$ cat config.mk
export PLATFORM = ihp-sg13g2
export DESIGN_NAME = eng_job_sched
export DESIGN_NICKNAME = d
export VERILOG_FILES = /design/src/rtl/eng_job_sched_pkg.sv /design/src/rtl/eng_job_sched_cnt.sv /design/src/rtl/eng_job_sched.sv
export SDC_FILE = /design/constraint.sdc
export NUM_CORES = 1
export LEC_CHECK = 0
export BUFFER_PORTS_ARGS = -buffer_cell sg13g2_buf_2
export CAP_MARGIN = 20
export CORE_UTILIZATION = 53
export DETAILED_ROUTE_END_ITERATION = 7
export PLACE_DENSITY = 0.75
export SLEW_MARGIN = 20
export SYNTH_ARGS = -nofsm -noshare
export SYNTH_HDL_FRONTEND = slang
export SYNTH_HIERARCHICAL = 1
export SYNTH_SLANG_ARGS = --single-unit
$ cat constraint.sdc
create_clock -name clk -period 6.4 [get_ports clk]
set_clock_uncertainty 0.05 [all_clocks]
set_input_delay 0.96 -clock clk [delete_from_list [all_inputs] [get_ports clk]]
set_output_delay 0.96 -clock clk [all_outputs]
set_load 0.01 [all_outputs]
$ cat src/rtl/eng_job_sched_pkg.sv
// Shared control definitions for the erasure-coding job scheduler:
// FSM state encoding and the fixed phase lengths.
package eng_job_sched_pkg;

  typedef enum logic [2:0] {
    IDLE,
    ENG_RST,
    BM_LOAD,
    CALC,
    DRAIN,
    NEXT,
    DONE
  } sched_state_t;

  localparam int ENG_RST_CYCLES   = 2;
  localparam int DRAIN_MIN_CYCLES = 2;
  localparam int PHASE_W          = 2;

endpackage

$ cat src/rtl/eng_job_sched_cnt.sv
// Loadable up-counter with a terminal-count compare against a runtime limit.
// Clear has priority over increment.
module sched_cnt
  import eng_job_sched_pkg::*;
#(
  parameter int W = 8
) (
  input  logic         clk,
  input  logic         rstn,
  input  logic         i_clr,
  input  logic         i_inc,
  input  logic [W-1:0] i_last,
  output logic [W-1:0] o_cnt,
  output logic         o_tc
);

  localparam logic [W-1:0] ONE = W'(1);

  logic [W-1:0] r_cnt;

  always_ff @(posedge clk or negedge rstn) begin
    if (!rstn) begin
      r_cnt <= '0;
    end else if (i_clr) begin
      r_cnt <= '0;
    end else if (i_inc) begin
      r_cnt <= r_cnt + ONE;
    end
  end

  assign o_cnt = r_cnt;
  assign o_tc  = (r_cnt == i_last);

endmodule

$ cat src/rtl/eng_job_sched.sv
// Job-level scheduler: sequences engine reset, one-time bitmatrix load,
// per-stripe calculation and output drain, and owns all engine/buffer enables.
module eng_job_sched
  import eng_job_sched_pkg::*;
#(
  parameter int K_MAX    = 8,
  parameter int M_MAX    = 4,
  parameter int STRIPE_W = 16,
  parameter int BEAT_W   = 12,
  localparam int KW      = $clog2(K_MAX + 1),
  localparam int MW      = $clog2(M_MAX + 1)
) (
  input  logic                clk,
  input  logic                rstn,
  input  logic                job_start,
  input  logic                job_abort,
  input  logic [STRIPE_W-1:0] job_num_stripes,
  input  logic [BEAT_W-1:0]   job_beats,
  input  logic [KW-1:0]       job_k,
  input  logic [MW-1:0]       job_m,
  input  logic                inbuff_empty,
  input  logic                outbuff_full,
  input  logic                eng_empty,
  input  logic                bm_load_done,
  output logic                eng_rstn,
  output logic                bm_load_req,
  output logic                cntrl_inbuff_rd_en,
  output logic                cntrl_eng_calc_en,
  output logic                cntrl_outbuff_wr_en,
  output logic                job_busy,
  output logic                job_done,
  output logic                job_err,
  output logic [STRIPE_W-1:0] stripe_idx
);

  localparam logic [KW-1:0]       K_LIMIT    = KW'(K_MAX);
  localparam logic [MW-1:0]       M_LIMIT    = MW'(M_MAX);
  localparam logic [BEAT_W-1:0]   BEAT_ONE   = BEAT_W'(1);
  localparam logic [STRIPE_W-1:0] STRIPE_ONE = STRIPE_W'(1);
  localparam logic [PHASE_W-1:0]  PHASE_ONE  = PHASE_W'(1);
  localparam logic [PHASE_W-1:0]  RST_LAST   = PHASE_W'(ENG_RST_CYCLES - 1);
  localparam logic [PHASE_W-1:0]  DRAIN_LAST = PHASE_W'(DRAIN_MIN_CYCLES - 1);

  sched_state_t          r_state;
  logic [PHASE_W-1:0]    r_phase;
  logic                  r_first;
  logic                  r_abort;
  logic                  r_job_done;
  logic                  r_job_err;
  logic [STRIPE_W-1:0]   r_num_stripes;
  logic [BEAT_W-1:0]     r_beats;

  logic                  w_cfg_ok;
  logic                  w_accept;
  logic                  w_rd;
  logic                  w_wr;
  logic                  w_beat_tc;
  logic                  w_stripe_tc;
  logic                  w_stripe_inc;
  logic [BEAT_W-1:0]     w_beat_cnt;
  logic [STRIPE_W-1:0]   w_stripe_idx;

  assign w_cfg_ok = (job_num_stripes != '0) && (job_beats != '0) &&
                    (job_k != '0) && (job_k <= K_LIMIT) &&
                    (job_m != '0) && (job_m <= M_LIMIT);
  assign w_accept = (r_state == IDLE) && job_start && w_cfg_ok;

  // Flow-control strobes follow the buffers combinationally; abort kills them at once.
  assign w_rd = (r_state == CALC)  && !inbuff_empty && !job_abort;
  assign w_wr = (r_state == DRAIN) && !eng_empty && !outbuff_full && !job_abort;
  assign w_stripe_inc = (r_state == NEXT) && !w_stripe_tc && !job_abort;

  sched_cnt #(.W(BEAT_W)) u_beat_cnt (
    .clk    (clk),
    .rstn   (rstn),
    .i_clr  (w_accept || (w_rd && w_beat_tc)),
    .i_inc  (w_rd),
    .i_last (r_beats - BEAT_ONE),
    .o_cnt  (w_beat_cnt),
    .o_tc   (w_beat_tc)
  );

  sched_cnt #(.W(STRIPE_W)) u_stripe_cnt (
    .clk    (clk),
    .rstn   (rstn),
    .i_clr  (w_accept),
    .i_inc  (w_stripe_inc),
    .i_last (r_num_stripes - STRIPE_ONE),
    .o_cnt  (w_stripe_idx),
    .o_tc   (w_stripe_tc)
  );

  always_ff @(posedge clk or negedge rstn) begin
    if (!rstn) begin
      r_state       <= IDLE;
      r_phase       <= '0;
      r_first       <= 1'b0;
      r_abort       <= 1'b0;
      r_job_done    <= 1'b0;
      r_job_err     <= 1'b0;
      r_num_stripes <= '0;
      r_beats       <= '0;
    end else begin
      r_job_done <= 1'b0;
      r_job_err  <= 1'b0;
      if ((r_state != IDLE) && job_abort) begin
        r_state <= ENG_RST;
        r_phase <= '0;
        r_abort <= 1'b1;
      end else begin
        case (r_state)
          IDLE: begin
            if (job_start) begin
              if (w_cfg_ok) begin
                r_state       <= ENG_RST;
                r_phase       <= '0;
                r_first       <= 1'b1;
                r_abort       <= 1'b0;
                r_num_stripes <= job_num_stripes;
                r_beats       <= job_beats;
              end else begin
                r_job_err <= 1'b1;
              end
            end
          end
          ENG_RST: begin
            if (r_phase == RST_LAST) begin
              r_phase <= '0;
              if (r_abort) begin
                r_state   <= IDLE;
                r_abort   <= 1'b0;
                r_job_err <= 1'b1;
              end else if (r_first) begin
                r_state <= BM_LOAD;
              end else begin
                r_state <= CALC;
              end
            end else begin
              r_phase <= r_phase + PHASE_ONE;
            end
          end
          BM_LOAD: begin
            if (bm_load_done) begin
              r_first <= 1'b0;
              r_state <= CALC;
            end
          end
          CALC: begin
            if (w_rd && w_beat_tc) begin
              r_state <= DRAIN;
              r_phase <= '0;
            end
          end
          // The first drain cycle never exits, covering the engine result latency.
          DRAIN: begin
            if (eng_empty && (r_phase == DRAIN_LAST)) begin
              r_state <= NEXT;
              r_phase <= '0;
            end else if (r_phase != DRAIN_LAST) begin
              r_phase <= r_phase + PHASE_ONE;
            end
          end
          NEXT: begin
            r_phase <= '0;
            r_state <= w_stripe_tc ? DONE : ENG_RST;
          end
          DONE: begin
            r_state    <= IDLE;
            r_job_done <= 1'b1;
          end
          default: r_state <= IDLE;
        endcase
      end
    end
  end

  assign eng_rstn            = (r_state != ENG_RST);
  assign bm_load_req         = (r_state == BM_LOAD);
  assign cntrl_inbuff_rd_en  = w_rd;
  assign cntrl_eng_calc_en   = w_rd;
  assign cntrl_outbuff_wr_en = w_wr;
  assign job_busy            = (r_state != IDLE);
  assign job_done            = r_job_done;
  assign job_err             = r_job_err;
  assign stripe_idx          = w_stripe_idx;

endmodule

# Word-level counts from Yosys, hierarchy flattened
# Cells that the tools add are included.
[totals]
reg_bits = 65
wordCells = 118
[classes]
add_sub_neg = 5
magnitude_cmp = 2
n_eq_ne = 21
muxes = 40
bitwise_logic = 1
reduce_logical = 39
[ops]
columns = ["operator", "count"]
rows = [
  ["two-way mux 16 bit", 2],
  ["two-way mux 12 bit", 2],
  ["two-way mux 3 bit", 8],
  ["one-hot mux 3 bit (6 select lines)", 1],
  ["logical AND 1 bit", 17],
  ["adder 16 x 1 -> 16 bit, second input constant", 1],
  ["equality test 16 bit", 1],
  ["two-way mux 2 bit", 8],
  ["nonzero test 16 bit", 1],
  ["subtractor 16 x 1 -> 16 bit, second input constant", 1],
  ["two-way mux 1 bit", 15],
  ["adder 12 x 1 -> 12 bit, second input constant", 1],
  ["equality test 12 bit", 1],
  ["nonzero test 12 bit", 1],
  ["subtractor 12 x 1 -> 12 bit, second input constant", 1],
  ["one-hot mux 2 bit (5 select lines)", 1],
  ["AND reduction 5 bit", 2],
  ["equality test 3 bit, second input constant", 3],
  ["!= test 3 x 1 -> 1 bit, second input constant", 3],
  ["!= test 3 x 2 -> 1 bit, second input constant", 3],
  ["nonzero test 3 bit", 3],
  ["AND reduction 4 bit", 2],
  ["equality test 3 x 2 -> 1 bit, second input constant", 2],
  ["!= test 2 bit, second input constant", 3],
  ["other kinds (17)", 25],
]

# Depth between registers and ports, before layout
# Gate-level depths: netlist of run 1.
[depth]
word_depth = 10
depth_mapped = 15
ltp_nobuf = 14

# Modules after synthesis
# Netlist of run 1, hierarchy kept.
[by_module_without_submodules]
columns = ["mod", "instances", "cells_per_inst", "area_per_inst_um2", "seq_area_each_um2"]
rows = [
  ["eng_job_sched", 1, 229, 3964.3, 1812.6],
  ["sched_cnt at u_stripe_cnt", 1, 100, 1721.9, 783.8],
  ["sched_cnt at u_beat_cnt", 1, 79, 1308.2, 587.9],
]

# Least setup slack after synthesis of run 1
# No wires, ideal clock.
[synth_timing]
path_type = "input to output"
start = "input port job_abort"
end = "output port cntrl_inbuff_rd_en"
t_arrival_ns = 1.577
t_required_ns = 5.390
setup_slack_ns = 3.813
cell_stages = 4
path_buffers = 1
path_cell_list = "inv_1 > nand2_1 > nor3_1 > buf_1"
[synth_between]
elab_chain_len = 2
[synth_lines]
columns = ["element", "line", "source"]
rows = [
  ["start: declaration", "eng_job_sched.sv:16", "input logic job_abort,"],
  ["logical NOT 1 bit", "eng_job_sched.sv:69", "assign w_rd = (r_state == CALC) && !inbuff_empty && !job_abort;"],
  ["logical AND 1 bit", "eng_job_sched.sv:69", ""],
  ["end: declaration", "eng_job_sched.sv:27", "output logic cntrl_inbuff_rd_en,"],
]
# No other way between the ends.

# Worst setup path after layout of run 1
[layout_timing]
start = "register r_num_stripes[0]"
end = "register u_stripe_cnt.r_cnt[12] (netlist: u_stripe_cnt/o_cnt[12])"
[layout_between]
elab_chain_len = 6
[layout_lines]
columns = ["element", "line", "source"]
rows = [
  ["start: declaration", "eng_job_sched.sv:50", "logic [STRIPE_W-1:0] r_num_stripes;"],
  ["start signal: assignment", "eng_job_sched.sv:119", "r_num_stripes <= job_num_stripes;"],
  ["subtractor 16 x 1 -> 16 bit", "eng_job_sched.sv:88", ".i_last (r_num_stripes - STRIPE_ONE),"],
  ["equality test 16 bit", "eng_job_sched_cnt.sv:32", "assign o_tc = (r_cnt == i_last);"],
  ["via w_stripe_tc", "eng_job_sched.sv:58", "logic w_stripe_tc;"],
  ["logical NOT 1 bit", "eng_job_sched.sv:71", "assign w_stripe_inc = (r_state == NEXT) && !w_stripe_tc && !job_abort;"],
  ["logical AND 1 bit (2 in a row)", "eng_job_sched.sv:71", ""],
  ["via w_stripe_inc", "eng_job_sched.sv:59", "logic w_stripe_inc;"],
  ["nonzero test 2 bit (no source line)", "n/a", ""],
  ["end signal: assignment", "eng_job_sched_cnt.sv:27", "r_cnt <= r_cnt + ONE;"],
  ["end: declaration", "eng_job_sched_cnt.sv:19", "logic [W-1:0] r_cnt;"],
]
# The timed path passes the listed nets, and every way through them passes these cells.
# A chain may end at the register's enable or synchronous reset.

==> flow_metrics.env, run 1 <==
export IMPL_crit_chain="nor4_1, nand4_1, nor2_1, nand2b_1, xnor2_1, xnor2_1, nand4_1, nor4_1, nand2b_1, nor3_1, nand4_1, buf_1, nor3_2, and3_1, mux2_1"
export IMPL_crit_path_start_kind="register"
export IMPL_power_mw=1.464
export IMPL_wl_metal4_um=270
export IMPL_syn2layout_area_growth_pct=15.46
export IMPL_combPwrFrac=0.244
export IMPL_grtUsageTotal=0.08156
export IMPL_critPathRequiredTime_ns=6.57
export IMPL_cts_buffers=17
export IMPL_die_y_um=149.9
export IMPL_hold_class="register to register"
export IMPL_placed_cell_area_um2=7602
export IMPL_endpoint_kind="register"
export IMPL_synthCells=408
export IMPL_clk_pin_slew_ns=0.03
export IMPL_synth_area_leaders="dfrbpq_1 (46%), xnor2_1 (11%), mux2_1 (9.3%)"
export IMPL_yosysWarnings=5
export IMPL_synth_top_area_cell="dfrbpq_1"
export IMPL_avgSynthCellArea_um2=17.14
export IMPL_tap_cells=0
export IMPL_use_metal2=0.2024
export IMPL_use_metal3=0.1314
export IMPL_core_um2=12950
export IMPL_min_period_ns=2.969
export IMPL_postLayoutCellArea_um2=8076
export IMPL_cts_path_max_buffers=2
export IMPL_portBuffers=66
export IMPL_min_path_cells=2
export IMPL_tightest_slew_ns=0.3879
export IMPL_p_leak_nw=348.0
export IMPL_slew_headroom=0.8453
export IMPL_ys_ff_latch=65
export IMPL_grt_max_degree=17
export IMPL_max_clock_freq_mhz=336.8
export IMPL_clock_root_buffer="buf_4"
export IMPL_ir_drop_mv=3.623
export IMPL_routed_wl_um=12670
export IMPL_syn_nets=451
export IMPL_fin_crit_sh=0.4639
export IMPL_diodes=0
export IMPL_path_delay_family="simple AND/OR/NAND/NOR gates"
export IMPL_drv_fanout=1
export IMPL_power_density_nw_per_um2=181.3
export IMPL_antenna_found_initial=0
export IMPL_synth_cell_area_um2=6995
export IMPL_final_util=0.6234
export IMPL_reg2regPathDepth=15
export IMPL_cp_max_fo=8
export IMPL_routabilityCongestion=0.5150
export IMPL_die_area_um2=22460
export IMPL_ant_nets=0
export IMPL_final_common_cell="buf_2"
export IMPL_cp_arrival_ns=3.13
export IMPL_wl_per_cell_um=24.64
export IMPL_regToRegStartpoint="r_num_stripes[0]"
export IMPL_synthFlopType="dfrbpq_1"
export IMPL_wl_metal3_um=5771
export IMPL_hold_violations=0
export IMPL_r2r_end="u_stripe_cnt/o_cnt[12]"
export IMPL_floorplan_initialDensity=0.5399
export IMPL_maxSlewViolCount=0
export IMPL_worstHoldEndpoint="job_done"
export IMPL_grt_pass1_wl_um=20510
export IMPL_slowest_delay_ns=0.34
export IMPL_cap_violations=0
export IMPL_rsz0062_at_grt="false"
export IMPL_setup_ws_ns=3.431
export IMPL_cts_sinks=65
export IMPL_drt_metal2_wl_um=6625
export IMPL_num_vias=3118
export IMPL_setup_viol=0
export IMPL_hold_worst_slack_ns=0.2597
export IMPL_place_inst=482
export IMPL_ff2ff_setup_slack_ns=3.43
export IMPL_cp_common_cell="nand4_1"
export IMPL_cp_slowest_cell="nor4_1"
export IMPL_rows=30
export IMPL_post_route_drc_count=0
export IMPL_post_cts_setup_buffer_count=0
export IMPL_synth_top_area_frac=0.4553
export IMPL_cts_tree="done"
export IMPL_outcome="complete, but fails checks"
export IMPL_regArea_um2=3184
export IMPL_n_fill_cell=671
export IMPL_viasPerCell=6.066
export IMPL_cts_hold_buf=0
export IMPL_violations="fanout limit"
export IMPL_switching_share=0.2526
export IMPL_die_w_um=149.9
export IMPL_grt_pass1_vias=3261
export IMPL_io_pins=67
export IMPL_p_int_mw=1.094
export IMPL_dp_slack_ns=3.472
export IMPL_p_sw_uw=369.9
export IMPL_fin_nets=544
export IMPL_multi_input_area_um2=3565
export IMPL_grt_overflow=0
export IMPL_drt_first_iter_violations=241
export IMPL_crit_buf_inv=1
export IMPL_cts_resized=0
export IMPL_stdcell_count=514
export IMPL_drt_pass1_iterations=5
export IMPL_worstHoldStart="r_state[1]"
export IMPL_netlist_cell_type_count=32
export IMPL_busiest_layer="Metal2"
export IMPL_tns_ns=0
export IMPL_clk_latency_ns=0.33
export IMPL_mostFrequentLayoutCells="buf_2 (66), dfrbpq_1 (65), xnor2_1 (51)"
export IMPL_dp_hpwl_um=10050
export IMPL_globalRoutemetal4Util=0
export IMPL_clockPowerShare=0.216
export IMPL_seq_power_share=0.540
export IMPL_drive_above_1_share=0.1712
export IMPL_path_class="register to register"
export IMPL_yosysSeqAreaShare=0.4553
export IMPL_h_tree_depth=4
-- worst min-delay path, stage by stage, from the launching register on --
cell and delay [ns]:
dfrbpq_1 0.18, nand2_1 0.06, nor2_1 0.04
-- cells by family (layout without fill, tap and decap cells) --
logic type	Yosys count	after routing	synth area share
buffers and inverters	31	137	0.03502
flip-flops	65	65	0.4553
multiplexers	36	36	0.09339
AND/OR/NAND/NOR	172	172	0.2288
XOR/XNOR	65	65	0.1349
AO/OA/AOI/OAI	39	39	0.05264
-- worst max path at each step --
stage | cells past startpoint | startpoint | to
3_5_place_dp | 15 | r_num_stripes[0] | u_stripe_cnt/o_cnt[12]
6_report | 15 | r_num_stripes[0] | u_stripe_cnt/o_cnt[12]
2_1_floorplan | 4 | job_abort | cntrl_inbuff_rd_en
4_1_cts | 15 | r_num_stripes[0] | u_stripe_cnt/o_cnt[12]
3_3_place_gp | 15 | r_num_stripes[0] | u_stripe_cnt/o_cnt[12]
5_1_grt | 15 | r_num_stripes[0] | u_stripe_cnt/o_cnt[15]
-- power by group through the flow --
stage	logic [mW]	clock network (mW)	registers, mW
finish	0.357	0.317	0.791
global route	0.401	0.341	0.806
CTS	0.357	0.321	0.792
detailed placement	0.353	0	0.796
global placement	0.344	0	0.795
floorplan	0.284	0	0.771
-- state kept, by name, summed over array words and instances (netlist names) --
| signal | flops |
|---|---|
| r_first | 1 |
| r_phase | 2 |
| r_num_stripes | 16 |
| r_beats | 12 |
| r_state | 3 |
| r_abort | 1 |
| job_err | 1 |
| job_done | 1 |
| u_beat_cnt/o_cnt | 12 |
| u_stripe_cnt/o_cnt | 16 |
-- metal layers --
| layer | part of all wire | vias to the layer above |
|---|---|---|
| Metal5 | 0 | - |
| Metal4 | 0.021 | 0 |
| Metal3 | 0.46 | 56 |
| Metal2 | 0.52 | 1396 |
| Metal1 | - | 1666 |
-- final cells by class --
cell class | instances | area share
Multi-Input combinational cell | 312 | 0.4415
Sequential cell | 65 | 0.3943
Timing Repair Buffer | 89 | 0.09481
Clock buffer | 17 | 0.04853
Inverter | 16 | 0.01078
Clock inverter | 15 | 0.01011
-- cell usage after synthesis, types with 4 or more instances --
cell type  instances
a21oi_1           15
a22oi_1            4
and2_1             4
buf_1             10
dfrbpq_1          65
inv_1             16
mux2_1            36
nand2_1           19
nand2b_1          10
nand3_1           10
nand3b_1           4
nand4_1           18
nor2_1            41
nor2b_1           14
nor3_1            19
nor4_1            17
o21ai_1           18
or3_1              6
xnor2_1           51
xor2_1            14
Note: power is estimated with default switching activity, not from simulation.
==> run 2, diff against run 1 <==
==> constraint.sdc (replaced) <==
create_clock -name clk -period 2.8 [get_ports clk]
set_clock_uncertainty 0.05 [all_clocks]
set_input_delay 0.42 -clock clk [delete_from_list [all_inputs] [get_ports clk]]
set_output_delay 0.42 -clock clk [all_outputs]
set_load 0.01 [all_outputs]
==> flow_metrics.env, run 2 (synthesis gave the netlist of run 1 again) <==
export IMPL_outcome="complete, but fails checks"
export IMPL_violations="fanout limit"
export IMPL_die_w_um=149.9
export IMPL_diodes=0
export IMPL_post_route_drc_count=0
export IMPL_hold_violations=0
export IMPL_die_y_um=149.9
export IMPL_h_tree_depth=4
export IMPL_clk_pin_slew_ns=0.03
export IMPL_viasPerCell=6.161
export IMPL_cts_tree="done"
export IMPL_p_leak_nw=344.8
export IMPL_crit_path_start_kind="register"
export IMPL_cts_sinks=65
export IMPL_tightest_slew_ns=0.4231
export IMPL_crit_buf_inv=2
export IMPL_grt_pass1_wl_um=20480
export IMPL_fin_crit_sh=0.9200
export IMPL_die_area_um2=22460
export IMPL_endpoint_kind="register"
export IMPL_min_period_ns=2.576
export IMPL_ff2ff_setup_slack_ns=0.22
export IMPL_cap_violations=0
export IMPL_path_class="register to register"
export IMPL_rows=30
export IMPL_mostFrequentLayoutCells="buf_2 (68), dfrbpq_1 (65), xnor2_1 (51)"
export IMPL_wl_per_cell_um=25.07
export IMPL_max_clock_freq_mhz=388.2
export IMPL_cts_buffers=17
export IMPL_num_vias=3210
export IMPL_grt_overflow=0
export IMPL_cts_hold_buf=0
export IMPL_cts_path_max_buffers=2
export IMPL_core_um2=12950
export IMPL_cp_slowest_cell="nor4_1"
export IMPL_drt_first_iter_violations=254
export IMPL_slowest_delay_ns=0.29
export IMPL_cp_max_fo=6
export IMPL_drt_pass1_iterations=4
export IMPL_setup_viol=0
export IMPL_drv_fanout=1
export IMPL_crit_chain="nor3_1, nand2b_1, nor3_1, nor2b_1, xor2_1, xnor2_1, nand4_1, nor4_1, nand2b_1, nor3_2, nand4_1, buf_1, buf_1, nor2_1, xnor2_1, nor2_1"
export IMPL_critPathRequiredTime_ns=2.96
export IMPL_grtUsageTotal=0.08183
export IMPL_syn2layout_area_growth_pct=16.78
export IMPL_drive_above_1_share=0.1823
export IMPL_rsz0062_at_grt="false"
export IMPL_ir_drop_mv=4.423
export IMPL_maxSlewViolCount=0
export IMPL_io_pins=67
export IMPL_tns_ns=0
export IMPL_path_delay_family="simple AND/OR/NAND/NOR gates"
export IMPL_antenna_found_initial=0
export IMPL_routed_wl_um=13060
export IMPL_ant_nets=0
export IMPL_routabilityCongestion=0.5204
export IMPL_grt_max_degree=17
export IMPL_final_common_cell="buf_2"
export IMPL_grt_pass1_vias=3301
export IMPL_setup_ws_ns=0.2241
export IMPL_hold_class="primary input to register"
export IMPL_portBuffers=66
export IMPL_tap_cells=0
export IMPL_fin_nets=551
export IMPL_power_density_nw_per_um2=413.7
export IMPL_clk_latency_ns=0.33
export IMPL_cp_arrival_ns=2.73
export IMPL_floorplan_initialDensity=0.5399
export IMPL_clock_root_buffer="buf_4"
export IMPL_slew_headroom=0.8313
export IMPL_dp_slack_ns=0.08405
export IMPL_dp_hpwl_um=10050
[run 2: cell types whose count changed in the layout (fill, tap and decap cells not counted), sizes merged]
cell | before | now
buf | 106 | 113
[run 2: worst reg2reg max path: cells and delay by family, from the launching register on]
family,cells,stage delay [ns]
and+or+nand+nor,11,1.50
xor gates and xnor gates,3,0.37
buffers and inverters,2,0.30
DFF,1,0.23
[run 2: stage by stage]
step           std cells  utilization  total power [mW]  area [µm²]  hold WS (ns)
4_1_cts              519       0.6265             3.377        8116        0.2161
2_1_floorplan        408            -             2.411        6995        0.2233
3_3_place_gp         487       0.5899             2.614        7642        0.2391
5_1_grt              521       0.6305             3.556        8168        0.2079
6_report             521       0.6305             3.379        8168        0.2304
3_5_place_dp         487       0.5899             2.638        7642        0.2386
[run 2: worst paths after layout]
path	from	to	cells past startpoint
max in group asynchronous	rstn	r_beats[8]	4
min in group asynchronous	rstn	r_abort	1
hold / removal	job_abort	r_state[2]	2
hold reg to reg	r_first	r_first	2
setup reg to reg	r_num_stripes[0]	u_stripe_cnt/o_cnt[6]	16
setup / recovery	r_num_stripes[0]	u_stripe_cnt/o_cnt[6]	16
[run 2: power breakdown]
group | internal, mW | switching [mW]
Clock | 0.446 | 0.276
Sequential | 1.62 | 0.195
Combinational | 0.437 | 0.399
Total | 2.51 | 0.871
[run 2: area by class of cell]
type | instances | area, µm²
repair buffers | 96 | 827.4
fillers | 665 | 4786
inverters | 16 | 87.09
flip-flops and latches | 65 | 3184
clock inverters | 15 | 81.65
clock buffers | 17 | 391.9
multi-input cells | 312 | 3596
[run 2: timing repair]
action                                  4_1_cts  5_1_grt
resized for setup                             0        4
setup buffers                                 0        2
endpoints found under the setup margin        0       20
[run 2: metal layers]
metal	routed length, µm	vias up	global-route usage
Metal5	0	-	0
Metal4	312	0	0
Metal3	5910	69	0.1292
Metal2	6841	1458	0.2065
Metal1	-	1683	-
==> run 3, diff against run 2 <==
--- a/config.mk
+++ b/config.mk
@@ -9,7 +9,8 @@
 export CAP_MARGIN = 20
 export CORE_UTILIZATION = 53
 export DETAILED_ROUTE_END_ITERATION = 7
-export PLACE_DENSITY = 0.75
+export GPL_ROUTABILITY_DRIVEN = 0
+export PLACE_DENSITY = 0.77
 export SLEW_MARGIN = 20
 export SYNTH_ARGS = -nofsm -noshare
 export SYNTH_HDL_FRONTEND = slang
==> flow_metrics.env, run 3 (synthesis gave the netlist of run 1 again) <==
export IMPL_startpoint="r_beats[0]"
export IMPL_hold_class="primary input to register"
export IMPL_endpoint_kind="register"
export IMPL_wl_metal3_um=5951
export IMPL_rsz0062_at_grt="false"
export IMPL_floorplan_initialDensity=0.5399
export IMPL_cts_buffers=17
export IMPL_io_pins=67
export IMPL_cts_sinks=65
export IMPL_wl_per_cell_um=25.38
export IMPL_routed_wl_um=13200
export IMPL_worstHoldStart="job_abort"
export IMPL_postLayoutCellArea_um2=8143
export IMPL_num_vias=3226
export IMPL_cap_violations=0
export IMPL_core_um2=12950
export IMPL_reg2regPathDepth=14
export IMPL_final_common_cell="buf_2"
export IMPL_clockPowerShare=0.214
export IMPL_min_path_cells=2
export IMPL_p_int_mw=2.504
export IMPL_r2r_end="u_beat_cnt/o_cnt[6]"
export IMPL_critPathRequiredTime_ns=2.96
export IMPL_maxSlewViolCount=0
export IMPL_cp_max_fo=8
export IMPL_tightest_slew_ns=0.4041
export IMPL_wl_metal4_um=375
export IMPL_rows=30
export IMPL_p_leak_nw=346.7
export IMPL_path_class="register to register"
export IMPL_drv_fanout=1
export IMPL_cts_tree="done"
export IMPL_p_sw_uw=869.8
export IMPL_combPwrFrac=0.246
export IMPL_portBuffers=66
export IMPL_crit_path_start_kind="register"
export IMPL_drt_metal2_wl_um=6871
export IMPL_h_tree_depth=4
export IMPL_cp_arrival_ns=2.68
export IMPL_hold_violations=0
export IMPL_drive_above_1_share=0.1788
export IMPL_clk_latency_ns=0.33
export IMPL_grt_max_degree=17
export IMPL_outcome="complete, but fails checks"
export IMPL_antenna_found_initial=0
export IMPL_die_area_um2=22460
export IMPL_placed_cell_area_um2=7642
export IMPL_crit_end="u_beat_cnt/o_cnt[6]"
export IMPL_clock_root_buffer="buf_4"
export IMPL_ff2ff_setup_slack_ns=0.28
export IMPL_die_y_um=149.9
export IMPL_slew_headroom=0.8389
export IMPL_fin_crit_sh=0.9008
export IMPL_tns_ns=0
export IMPL_grt_pass1_wl_um=21090
export IMPL_dp_hpwl_um=10260
export IMPL_tap_cells=0
export IMPL_diodes=0
export IMPL_regToRegStartpoint="r_beats[0]"
export IMPL_seq_power_share=0.540
export IMPL_power_mw=3.374
export IMPL_clk_pin_slew_ns=0.03
export IMPL_min_period_ns=2.522
export IMPL_violations="fanout limit"
export IMPL_drt_pass1_iterations=4
export IMPL_post_route_drc_count=0
export IMPL_cts_path_max_buffers=2
export IMPL_drt_first_iter_violations=312
export IMPL_grt_pass1_vias=3364
export IMPL_power_density_nw_per_um2=414.3
export IMPL_switching_share=0.2578
export IMPL_max_clock_freq_mhz=396.5
export IMPL_setup_viol=0
export IMPL_die_w_um=149.9
export IMPL_cts_hold_buf=0
export IMPL_mostFrequentLayoutCells="buf_2 (69), dfrbpq_1 (65), xnor2_1 (51)"
export IMPL_ant_nets=0
export IMPL_grtUsageTotal=0.08345
export IMPL_ir_drop_mv=3.857
export IMPL_grt_overflow=0
export IMPL_viasPerCell=6.204
export IMPL_fin_nets=550
export IMPL_syn2layout_area_growth_pct=16.42
[run 3: changes by cell type in the layout (fill, tap and decap cells not counted), sizes merged]
cell,delta
buf,-1
[run 3: how the worst min path moves through the flow]
stage	endpoint	slack, ns
finish	r_state[2]	0.23
detailed placement	r_first	0.26
floorplan	r_first	0.22
global route	r_num_stripes[8]	0.21
global placement	r_first	0.24
CTS	r_state[2]	0.21
[run 3: worst max-delay path: stages (launching register included)]
cell,delay [ns]
dfrbpq_1,0.23
or4_1,0.29
nor4_2,0.16
nand2b_1,0.16
nor4_1,0.17
xor2_1,0.16
xnor2_1,0.11
nand4_1,0.13
nor3_1,0.20
nand3b_1,0.14
or2_1,0.13
a21oi_1,0.12
buf_1,0.19
nor2_1,0.06
mux2_1,0.12
[run 3: through the flow]
| step | cells | setup slack [ns] | util | hold slack (ns) |
|---|---|---|---|---|
| global placement | 487 | 0.2564 | 0.5899 | 0.2404 |
| CTS | 519 | 0.1028 | 0.6265 | 0.2148 |
| detailed placement | 487 | 0.1541 | 0.5899 | 0.2552 |
| floorplan | 408 | 0.4472 | - | 0.2233 |
| global route | 520 | 0.02180 | 0.6286 | 0.2056 |
| finish | 520 | 0.2778 | 0.6286 | 0.2314 |
[run 3: cell type report]
cell class,instances,area (µm²)
fillers,658,4812
multi-input cells,312,3583
flip-flops and latches,65,3184
repair buffers,95,814.7
clock buffers,17,391.9
inverters,16,87.09
clock inverters,15,81.65
[run 3: power by group through the flow]
stage | clock (mW) | combinational [mW] | sequential (mW)
after floorplan | 0 | 0.648 | 1.76
after global placement | 0 | 0.801 | 1.82
after detailed placement | 0 | 0.816 | 1.82
after CTS | 0.736 | 0.824 | 1.82
after global routing | 0.783 | 0.909 | 1.85
final | 0.721 | 0.831 | 1.82
[run 3: metal layers]
| metal | part of all wire | global-route usage | vias up |
|---|---|---|---|
| Metal5 | 0 | 0 | - |
| Metal4 | 0.028 | 0 | 0 |
| Metal3 | 0.45 | 0.1370 | 85 |
| Metal2 | 0.52 | 0.2039 | 1457 |
| Metal1 | - | - | 1684 |
[run 3: repair_timing]
item | CTS | global route
gates resized for setup | 0 | 2
setup buffers | 0 | 1
setup endpoints to repair | 0 | 12
